**src/rtl/subroutine_stack_ctrl.sv**
```systemverilog
// subroutine_stack_ctrl: LIFO return-address controller for the subroutine
// mechanism. A CALL pushes dataIn (pc+2), a RET pops the top entry onto dataOut
// and pulses retValid for one cycle. Pushing when full or popping when empty
// parks the block in a terminal FAULT state with a sticky flag.
//
// Ports:
//   clk       in   rising-edge clock
//   reset     in   synchronous active-high reset
//   call      in   push request (sampled only when idle)
//   ret       in   pop request (sampled only when idle, wins over call)
//   dataIn    in   return address to push
//   dataOut   out  most recently popped return address
//   retValid  out  one-cycle strobe, dataOut is freshly popped
//   busy      out  high whenever the controller is not idle
//   depth     out  number of valid entries
//   overflow  out  sticky, call issued while full
//   underflow out  sticky, ret issued while empty
module subroutine_stack_ctrl #(
  parameter int unsigned DEPTH = 4,
  parameter int unsigned AW    = 8,
  parameter int unsigned CW    = 4
) (
  input  logic          clk,
  input  logic          reset,
  input  logic          call,
  input  logic          ret,
  input  logic [AW-1:0] dataIn,
  output logic [AW-1:0] dataOut,
  output logic          retValid,
  output logic          busy,
  output logic [CW-1:0] depth,
  output logic          overflow,
  output logic          underflow
);

  localparam int unsigned IW = (DEPTH > 1) ? $clog2(DEPTH) : 1;

  typedef enum logic [2:0] {
    IDLE  = 3'd0,
    PUSH  = 3'd1,
    POP   = 3'd2,
    DONE  = 3'd3,
    FAULT = 3'd4
  } state_e;

  state_e          state_q, state_d;
  logic [AW-1:0]   hold_q, hold_d;
  logic [AW-1:0]   data_q, data_d;
  logic [CW-1:0]   depth_q, depth_d;
  logic            ovf_q, ovf_d;
  logic            unf_q, unf_d;
  logic            busy_q;
  logic            rv_q;
  logic [AW-1:0]   entry_q [DEPTH];

  logic            empty;
  logic            full;
  logic [IW-1:0]   push_idx;
  logic [IW-1:0]   pop_idx;

  assign empty    = (depth_q == '0);
  assign full     = (depth_q == CW'(DEPTH));
  assign push_idx = IW'(depth_q);
  assign pop_idx  = IW'(depth_q - CW'(1));

  // State register
  always_ff @(posedge clk) begin
    if (reset) begin
      state_q <= IDLE;
    end else begin
      state_q <= state_d;
    end
  end

  // Next-state logic; ret has priority over call in IDLE
  always_comb begin
    state_d = state_q;
    case (state_q)
      IDLE: begin
        if (ret) begin
          state_d = empty ? FAULT : POP;
        end else if (call) begin
          state_d = full ? FAULT : PUSH;
        end
      end
      PUSH:    state_d = IDLE;
      POP:     state_d = DONE;
      DONE:    state_d = IDLE;
      FAULT:   state_d = FAULT;
      default: state_d = IDLE;
    endcase
  end

  // Datapath next values, driven by the current state
  always_comb begin
    hold_d  = hold_q;
    data_d  = data_q;
    depth_d = depth_q;
    ovf_d   = ovf_q;
    unf_d   = unf_q;
    case (state_q)
      IDLE: begin
        if (ret) begin
          if (empty) unf_d = 1'b1;
        end else if (call) begin
          if (full) ovf_d = 1'b1;
          else      hold_d = dataIn;
        end
      end
      PUSH: depth_d = depth_q + CW'(1);
      POP: begin
        data_d  = entry_q[pop_idx];
        depth_d = depth_q - CW'(1);
      end
      default: ;
    endcase
  end

  // Datapath and registered status outputs; busy/retValid follow the next state
  always_ff @(posedge clk) begin
    if (reset) begin
      hold_q  <= '0;
      data_q  <= '0;
      depth_q <= '0;
      ovf_q   <= 1'b0;
      unf_q   <= 1'b0;
      busy_q  <= 1'b0;
      rv_q    <= 1'b0;
    end else begin
      hold_q  <= hold_d;
      data_q  <= data_d;
      depth_q <= depth_d;
      ovf_q   <= ovf_d;
      unf_q   <= unf_d;
      busy_q  <= (state_d != IDLE);
      rv_q    <= (state_d == DONE);
    end
  end

  // Entry storage is not reset: an entry is unreadable until rewritten
  always_ff @(posedge clk) begin
    if (!reset && state_q == PUSH) begin
      entry_q[push_idx] <= hold_q;
    end
  end

  assign dataOut   = data_q;
  assign retValid  = rv_q;
  assign busy      = busy_q;
  assign depth     = depth_q;
  assign overflow  = ovf_q;
  assign underflow = unf_q;

endmodule

```
**config.mk**
```make
export PLATFORM = ihp-sg13g2
export DESIGN_NAME = subroutine_stack_ctrl
export DESIGN_NICKNAME = d
export VERILOG_FILES = /design/src/rtl/subroutine_stack_ctrl.sv
export SDC_FILE = /design/constraint.sdc
export NUM_CORES = 1
export LEC_CHECK = 0
export BUFFER_PORTS_ARGS = -buffer_cell sg13g2_buf_2
export CAP_MARGIN = 20
export CORE_MARGIN = 18
export CORE_UTILIZATION = 52
export DETAILED_ROUTE_END_ITERATION = 12
export PLACE_DENSITY = 0.77
export SLEW_MARGIN = 25
export SYNTH_ARGS = -nofsm -noshare
export SYNTH_HDL_FRONTEND = slang
export SYNTH_SLANG_ARGS = --single-unit
export TNS_END_PERCENT = 1
```
**constraint.sdc**
```tcl
create_clock -name clk -period 0.9 [get_ports clk]
set_input_delay 0.135 -clock clk [delete_from_list [all_inputs] [get_ports clk]]
set_output_delay 0.135 -clock clk [all_outputs]
set_load 0.005 [all_outputs]
```
==> results_dict.tcl, run 1 <==
set metrics [dict create \
    rows 25 \
    clk_latency_ps 330 \
    clockRootBuffer "buf_4" \
    seq_power_share_pct 53.9 \
    drive_gt1_share_pct 24.7 \
    htreeDepth 4 \
    yosys.area.top_type_share_pct 57.9 \
    grt_antenna_before_repair 0 \
    wirelength_mm 8.31 \
    yosys.area.top_type "dfrbpq_1" \
    port_buffers 27 \
    vias_per_cell 5.22 \
    hold_violations 0 \
    ys_warn_count 1 \
    p_leak_nw 211 \
    grt-ovfl-total 0 \
    p_switching_mw 1.40 \
    synth_area_leaders "dfrbpq_1 58%, mux2_1 15%, mux4_1 6.1%" \
    skew_ps 10.0 \
    grt_use_total_pct 6.91 \
    synth.avg_cell_area_um2 22.8 \
    p_clk_share_pct 30.0 \
    violations "max-fanout violations, negative setup slack" \
    dp_cells 337 \
    ios 28 \
    clock-sinks 59 \
    yosysSeqAreaShare_pct 57.9 \
    grt_pass1_vias 2076 \
    ir_worst_vdd_v 0.00949 \
    die_x_um 134 \
    drv_fanout 1 \
    dp_hpwl_mm 6.05 \
    grt_max_degree 17 \
    ys.flop_type "dfrbpq_1" \
    cts_tree "done" \
    worstMarginPinSlew_ps 195 \
    start_kind "register" \
    final_core_utilization_pct 71.9 \
    layout_commonest_cell "tiehi" \
    dr.pass1.iters 4 \
    max_freq_ghz 1.03 \
    cp.required_ps 1110 \
    final_nets 371 \
    numCtsBuffers 17 \
    stdcell_count 372 \
    drt_iter0_drc 114 \
    min_period_over_period_pct 108 \
    hold_slack_ps 61.7 \
    tns_ps -1610 \
    gp_congestion 0.456 \
    p_int_mw 6.15 \
    wl_metal4_um 171 \
    synth_area_mm2 0.00499 \
    route.metal3.wl_mm 3.36 \
    clk_transition_reported_paths_ps 30 \
    run_status "finished, violations left" \
    drc 0 \
    core_area_mm2 0.00921 \
    dieArea_mm2 0.0179 \
    p_comb_share_pct 16.0 \
    critPathKind "reg -> reg" \
    worstPathArrival_ps 1190 \
    ant_nets 0 \
    ctsLongestPathBuffers 2 \
    cap_violations 0 \
    finalCriticalPeriod_ps 974 \
    yosysUniqueCellTypes 27 \
    synth-seq-cells 59 \
    setup_viol 52 \
    final_area_mm2 0.00662 \
    report.final.slew_viol_count 0 \
    syn_to_final_growth_pct 32.8 \
    grt_pass1_wl_mm 13.2 \
    n_tap_cell 0 \
    slew-limit-headroom_pct 92.2 \
    vias 1941 \
    fillCellCount 382 \
    endpoint_kind "register" \
    syn_inst 219 \
    rsz0062_at_grt "yes" \
    setup_ws_ps -74.3 \
    antenna_cells 0 \
    power_density_mw_per_mm2 1140 \
    postCtsHoldBufs 0 \
    metal2Wirelength_mm 4.78 \
    critPathMaxFanout 8 \
    initial_core_util_pct 54.2 \
    switching_share_pct 18.5 \
    final_cell_mix "59 x tiehi, 54 x dfrbpq_1, 41 x mux2_1" \
    die_h_um 134 \
    hp-class "in -> reg" \
    wl_per_cell_um 22.3 \
    place_area_mm2 0.00596 \
]
[metrics by stage]
step	setup slack [ps]	total power, mW
CTS	-84.5	7.55
detailed placement	-120	5.16
finish	-74.3	7.54
global route	-128	7.85
global placement	-104	5.14
floorplan	-100	4.83
[sequential cells by signal (all words and copies together), names as in the netlist]
register   count
busy           1
overflow       1
dataOut        8
hold_q         8
depth          4
state_q        3
retValid       1
entry_q       32
underflow      1
[cell type report]
| type | count | area, µm² | area share [%] |
|---|---|---|---|
| clock inverters | 5 | 27.2 | 0.411 |
| repair buffers | 74 | 793 | 12.0 |
| inverters | 5 | 27.2 | 0.411 |
| flip-flops and latches | 59 | 2900 | 43.8 |
| clock buffers | 27 | 464 | 7.01 |
| tie cells | 59 | 428 | 6.46 |
| multi-input cells | 143 | 1980 | 30.0 |
[per-layer routing]
metal	vias up	share of wire (%)	global-route usage, %
Metal5	-	0	0
Metal4	0	2.1	0.106
Metal3	35	40	10.1
Metal2	844	57	18.4
Metal1	1062	-	-
[cell usage after synthesis (4+ instances only)]
cell type,number
nor2b_1,23
inv_1,5
nand3_1,4
mux2_1,41
o21ai_1,4
mux4_1,8
dfrbpq_1,59
a21oi_1,14
nand4_1,4
nor2_1,6
buf_1,4
nand2_1,17
[power by group through the flow]
stage               sequential, mW  clock [mW]  combinational [mW]
finish                        4.07        2.27                1.21
global route                  4.10        2.45                1.30
CTS                           4.07        2.31                1.17
detailed placement            4.09           0                1.07
global placement              4.08           0                1.05
floorplan                     4.07           0               0.759
[critical path, stage by stage (launching register included)]
cell	delay, ps
dfrbpq_2	190
buf_8	80
nor2_2	90
nand3_1	130
nor2_2	100
buf_8	110
mux2_1	160
[repair_timing]
item                       4_1_cts  5_1_grt
setup buffers                    3        0
pin swaps                        8        4
setup endpoints to repair       57       59
gates resized for setup         22       11
[cell families after synthesis]
kind of cell	Yosys count	synth area share (%)
compound gates	20	3.71
mux	49	21.0
xor+xnor	1	0.291
buf+inv	16	3.45
other cells	1	0.145
flops	59	57.9
simple gates	73	13.5
[worst paths after layout]
path         startpoint          to  slack [ps]  depth (start not counted)
max          state_q[2]   hold_q[3]         -70                          6
min           dataIn[1]   hold_q[1]          60                          3
max reg2reg  state_q[2]   hold_q[3]         -70                          6
min reg2reg  dataOut[0]  dataOut[0]         290                          2
No activity file was read; power rests on OpenSTA's default activity.
==> inputs of run 2 (changes only) <==
--- a/config.mk
+++ b/config.mk
@@ -11,6 +11,7 @@
 export CORE_UTILIZATION = 52
 export DETAILED_ROUTE_END_ITERATION = 12
 export PLACE_DENSITY = 0.77
+export RECOVER_POWER = 50
 export SLEW_MARGIN = 25
 export SYNTH_ARGS = -nofsm -noshare
 export SYNTH_HDL_FRONTEND = slang
==> run 2 against run 1 <==
Against the previous run: the flow still finishes with violations (max-fanout violations, negative setup slack); non-clock buffer count did not move; clock power barely moved; wire length fell by 0.41%; power fell by 0.16%; cell count did not move; register-to-register slack barely moved; critical path depth did not move; first-iteration DRC count rose by 1.8%; sequential share of layout area rose by 0.084 points; die area did not move; via count rose by 0.21%; hold slack improved by 1.7 ps; critical endpoint unchanged; largest power group unchanged; highest routed layer unchanged.
==> results_dict.tcl, run 2 (synthesis results as in run 1) <==
set metrics [dict create \
    stdcell_count 372 \
    port_buffers 27 \
    tns_ps -1470 \
    grt_pass1_wl_mm 13.2 \
    skew_ps 9.45 \
    setup_ws_ps -73.3 \
    ctsLongestPathBuffers 2 \
    rows 25 \
    ios 28 \
    cts_tree "done" \
    layout_commonest_cell "tiehi" \
    clockRootBuffer "buf_4" \
    antenna_cells 0 \
    final_area_mm2 0.00661 \
    r2r-start "state_q[2]" \
    wl_per_cell_um 22.2 \
    power_density_mw_per_mm2 1140 \
    worstMarginPinSlew_ps 195 \
    drt_iter0_drc 116 \
    clk_latency_ps 330 \
    hold_path_depth 3 \
    final_core_utilization_pct 71.8 \
    cp_cell_sequence "buf_8, nor2_2, nand3_1, nor2_2, buf_8, mux2_1" \
    numCtsBuffers 17 \
    start_kind "register" \
    dieArea_mm2 0.0179 \
    violations "max-fanout violations, negative setup slack" \
    place_area_mm2 0.00596 \
    min_period_over_period_pct 108 \
    worstPathArrival_ps 1180 \
    die_h_um 134 \
    clk_transition_reported_paths_ps 30 \
    dr.pass1.iters 4 \
    dp_cells 337 \
    grt_antenna_before_repair 0 \
    gp_congestion 0.456 \
    initial_core_util_pct 54.2 \
    setup_viol 52 \
    syn_to_final_growth_pct 32.5 \
    largest-register "entry_q" \
    p_leak_nw 211 \
    clock-sinks 59 \
    hold-path-endpoint "hold_q[7]" \
    die_x_um 134 \
    htreeDepth 4 \
    grt-ovfl-total 0 \
    vias 1945 \
    grt_use_total_pct 6.91 \
    drv_fanout 1 \
    r2r-end "hold_q[3]" \
    final_nets 371 \
    power.total_mw 7.53 \
    report.final.slew_viol_count 0 \
    hold_violations 0 \
    postCtsHoldBufs 0 \
    critPathKind "reg -> reg" \
    run_status "finished, violations left" \
    finalCriticalPeriod_ps 973 \
    slew-limit-headroom_pct 92.2 \
    drive_gt1_share_pct 22.8 \
    max_freq_ghz 1.03 \
    cp.required_ps 1110 \
    ant_nets 0 \
    cap_violations 0 \
    wirelength_mm 8.28 \
    grt_max_degree 17 \
    hold_slack_ps 63.4 \
    min-delay-start "dataIn[7]" \
    worstRegToRegCells 6 \
    r2r_setup_slack_ps -70 \
    hp-class "in -> reg" \
    n_tap_cell 0 \
    fillCellCount 387 \
    cp_slowest_cell "dfrbpq_2" \
    vias_per_cell 5.23 \
    ir_worst_vdd_v 0.00948 \
    grt_pass1_vias 2076 \
    endpoint_kind "register" \
    dp_hpwl_mm 6.05 \
    final_cell_mix "59 x tiehi, 54 x dfrbpq_1, 42 x buf_1" \
    largest_register_ffs 32 \
    core_area_mm2 0.00921 \
    slowest_delay_ps 190 \
    rsz0062_at_grt "yes" \
    drc 0 \
    critPathMaxFanout 8 \
    place_ws_ps -120 \
]
-- run 2: what timing repair did --
action	4_1_cts	5_1_grt
pin swaps	8	4
gates resized for setup	22	11
setup buffers	3	0
endpoints found under the setup margin	57	59
gates cloned	0	0
-- run 2: worst max path at each step --
stage	to	startpoint	cells after the start
2_1_floorplan	hold_q[0]	state_q[2]	5
3_3_place_gp	hold_q[3]	state_q[0]	6
3_5_place_dp	hold_q[3]	state_q[0]	6
4_1_cts	hold_q[3]	state_q[2]	6
5_1_grt	hold_q[3]	state_q[0]	6
6_report	hold_q[3]	state_q[2]	6
-- run 2: layout make-up --
type                    instances  area, µm²  share of cell area (%)
repair buffers                 74        780                    11.8
clock inverters                 5       27.2                   0.412
flip-flops and latches         59       2900                    43.9
multi-input cells             143       1980                    30.0
inverters                       5       27.2                   0.412
clock buffers                  27        464                    7.03
tie cells                      59        428                    6.48
-- run 2: report_power, final --
| part | total, mW | internal [mW] | switching [mW] |
|---|---|---|---|
| sequential | 4.07 | 3.94 | 0.126 |
| clock | 2.26 | 1.48 | 0.784 |
| combinational | 1.20 | 0.721 | 0.481 |
-- run 2: worst max-delay path, delay by kind of cell (launching register included) --
kind,cells,cell delay (ps)
and+or+nand+nor,3,320
DFF,1,190
buffers and inverters,2,190
muxes,1,160
-- run 2: routing by layer --
layer   part of all wire (%)  wire, µm  vias up  GRT usage, %
Metal1                     -         -     1063             -
Metal2                    57      4680      838          18.4
Metal3                    40      3350       44          10.1
Metal4                   2.9       243        0         0.106
Metal5                     0         0        -             0
==> inputs of run 3 (changes only) <==
--- a/config.mk
+++ b/config.mk
@@ -8,9 +8,9 @@
 export BUFFER_PORTS_ARGS = -buffer_cell sg13g2_buf_2
 export CAP_MARGIN = 20
 export CORE_MARGIN = 18
-export CORE_UTILIZATION = 52
+export CORE_UTILIZATION = 58
 export DETAILED_ROUTE_END_ITERATION = 12
-export PLACE_DENSITY = 0.77
+export PLACE_DENSITY = 0.81
 export RECOVER_POWER = 50
 export SLEW_MARGIN = 25
 export SYNTH_ARGS = -nofsm -noshare
==> constraint.sdc (replaced) <==
create_clock -name clk -period 1 [get_ports clk]
set_input_delay 0.15 -clock clk [delete_from_list [all_inputs] [get_ports clk]]
set_output_delay 0.15 -clock clk [all_outputs]
set_load 0.005 [all_outputs]
==> run 3 against run 2 <==
Against the previous run: wire length fell by 3.1%; core utilization up 5.4 points; via count shrank 0.26%; highest routed layer unchanged; the run ends with max-fanout violations unresolved; sequential cell count did not move; die area decreased by 7.6%.
==> results_dict.tcl, run 3 (synthesis results as in run 1) <==
set metrics [dict create \
    cp.required_ps 1220 \
    min_period_over_period_pct 98.5 \
    setup_viol 0 \
    ir_worst_vdd_v 0.00753 \
    wirelength_mm 8.02 \
    ant_nets 0 \
    wl_per_cell_um 22.1 \
    grt_antenna_before_repair 0 \
    critPathMaxFanout 8 \
    grt_use_total_pct 7.30 \
    dp_hpwl_mm 5.88 \
    htreeDepth 4 \
    cp_slowest_cell "dfrbpq_2" \
    grt-ovfl-total 0 \
    route.metal3.wl_mm 3.16 \
    largest-register "entry_q" \
    wl_metal4_um 150 \
    hold_violations 0 \
    report.final.slew_viol_count 0 \
    cts_tree "done" \
    p_leak_nw 160 \
    drive_gt1_share_pct 16.5 \
    dr.pass1.iters 4 \
    clk_transition_reported_paths_ps 30 \
    place_area_mm2 0.00590 \
    die_x_um 129 \
    finalCriticalPeriod_ps 985 \
    cp_cell_sequence "buf_1, nor2_2, nand3_1, nor2_2, buf_8, mux2_1" \
    final_core_utilization_pct 77.2 \
    run_status "finished, violations left" \
    vias 1940 \
    slew-limit-headroom_pct 92.2 \
    power_density_mw_per_mm2 1030 \
    endpoint_kind "register" \
    worstMarginPinSlew_ps 196 \
    rows 24 \
    initial_core_util_pct 59.7 \
    antenna_cells 0 \
    startpoint "state_q[2]" \
    drv_fanout 1 \
    n_tap_cell 0 \
    hp-class "in -> reg" \
    skew_ps 5.30 \
    cap_violations 0 \
    final_area_mm2 0.00645 \
    drt_iter0_drc 157 \
    start_kind "register" \
    slowest_delay_ps 200 \
    fillCellCount 352 \
    gp_congestion 0.469 \
    final_nets 362 \
    final_cell_mix "59 x tiehi, 56 x dfrbpq_1, 44 x buf_1" \
    ctsLongestPathBuffers 2 \
    critPathKind "reg -> reg" \
    ios 28 \
    numCtsBuffers 17 \
    rsz0062_at_grt "yes" \
    worstPathArrival_ps 1200 \
    syn_to_final_growth_pct 29.3 \
    violations "max-fanout violations" \
    min-delay-start "ret" \
    core_area_mm2 0.00836 \
    r2r-start "state_q[2]" \
    port_buffers 27 \
    crit_top_cell "nor2_2" \
    grt_pass1_vias 2028 \
    grt_pass1_wl_mm 12.7 \
    metal2Wirelength_mm 4.72 \
    grt_max_degree 17 \
    vias_per_cell 5.34 \
    clock-sinks 59 \
    die_h_um 129 \
    drc 0 \
    dieArea_mm2 0.0166 \
    largest_register_ffs 32 \
    clk_latency_ps 340 \
    max_freq_ghz 1.02 \
    layout_commonest_cell "tiehi" \
    clockRootBuffer "buf_4" \
]
-- run 3: cell count changes in the layout (fill, tap and decap cells not counted), sizes merged --
cell	before	now
buf	101	91
dlygate4sd3	0	1
-- run 3: final cells by class --
class	instances	area [µm²]	area share (%)
Tie cell	59	428	6.63
Multi-Input combinational cell	143	1940	30.1
Timing Repair Buffer	65	668	10.3
Clock inverter	5	27.2	0.422
Sequential cell	59	2900	44.9
Inverter	5	29.0	0.450
Clock buffer	27	464	7.20
-- run 3: path summary, 6_finish.rpt --
kind | to | slack (ps) | cells after the start
setup / recovery | hold_q[6] | 20 | 6
hold / removal | state_q[2] | 60 | 3
setup reg to reg | hold_q[6] | 20 | 6
hold reg to reg | underflow | 290 | 2
-- run 3: worst max-delay path: cells and delay by family (launching register included) --
| kind | cells | cell delay (ps) |
|---|---|---|
| simple gates | 3 | 320 |
| flops | 1 | 200 |
| buf+inv | 2 | 180 |
| mux | 1 | 160 |
-- run 3: repair_timing --
item / 4_1_cts / 5_1_grt
setup buffers: 0 / 2
pin swaps: 1 / 5
endpoints found under the setup margin: 10 / 55
hold buffers: 0 / 1
gates cloned: 0 / 0
resized for setup: 2 / 11
endpoints found under the hold margin: 0 / 1
-- run 3: power by group --
part	switching (mW)	internal [mW]
Combinational	0.401	0.563
Sequential	0.114	3.55
Clock	0.718	1.33
-- run 3: metrics by stage --
stage | hold WS (ps) | setup slack [ps] | instances | total power [mW] | setup TNS [ps]
after detailed placement | 285 | 0.399 | 328 | 4.60 | 0
final | 60.9 | 15.2 | 363 | 6.67 | 0
after global placement | 277 | 17.8 | 328 | 4.58 | 0
after floorplan | 266 | -0.247 | 277 | 4.34 | -1.95
after CTS | 9.90 | 0.603 | 360 | 6.64 | 0
after global routing | 51.3 | -47.1 | 363 | 6.91 | -861
-- run 3: metal layers --
metal / track usage, % / part of all wire, %
Metal5: 0 / 0
Metal4: 0 / 1.9
Metal3: 10.2 / 39
Metal2: 20.2 / 59
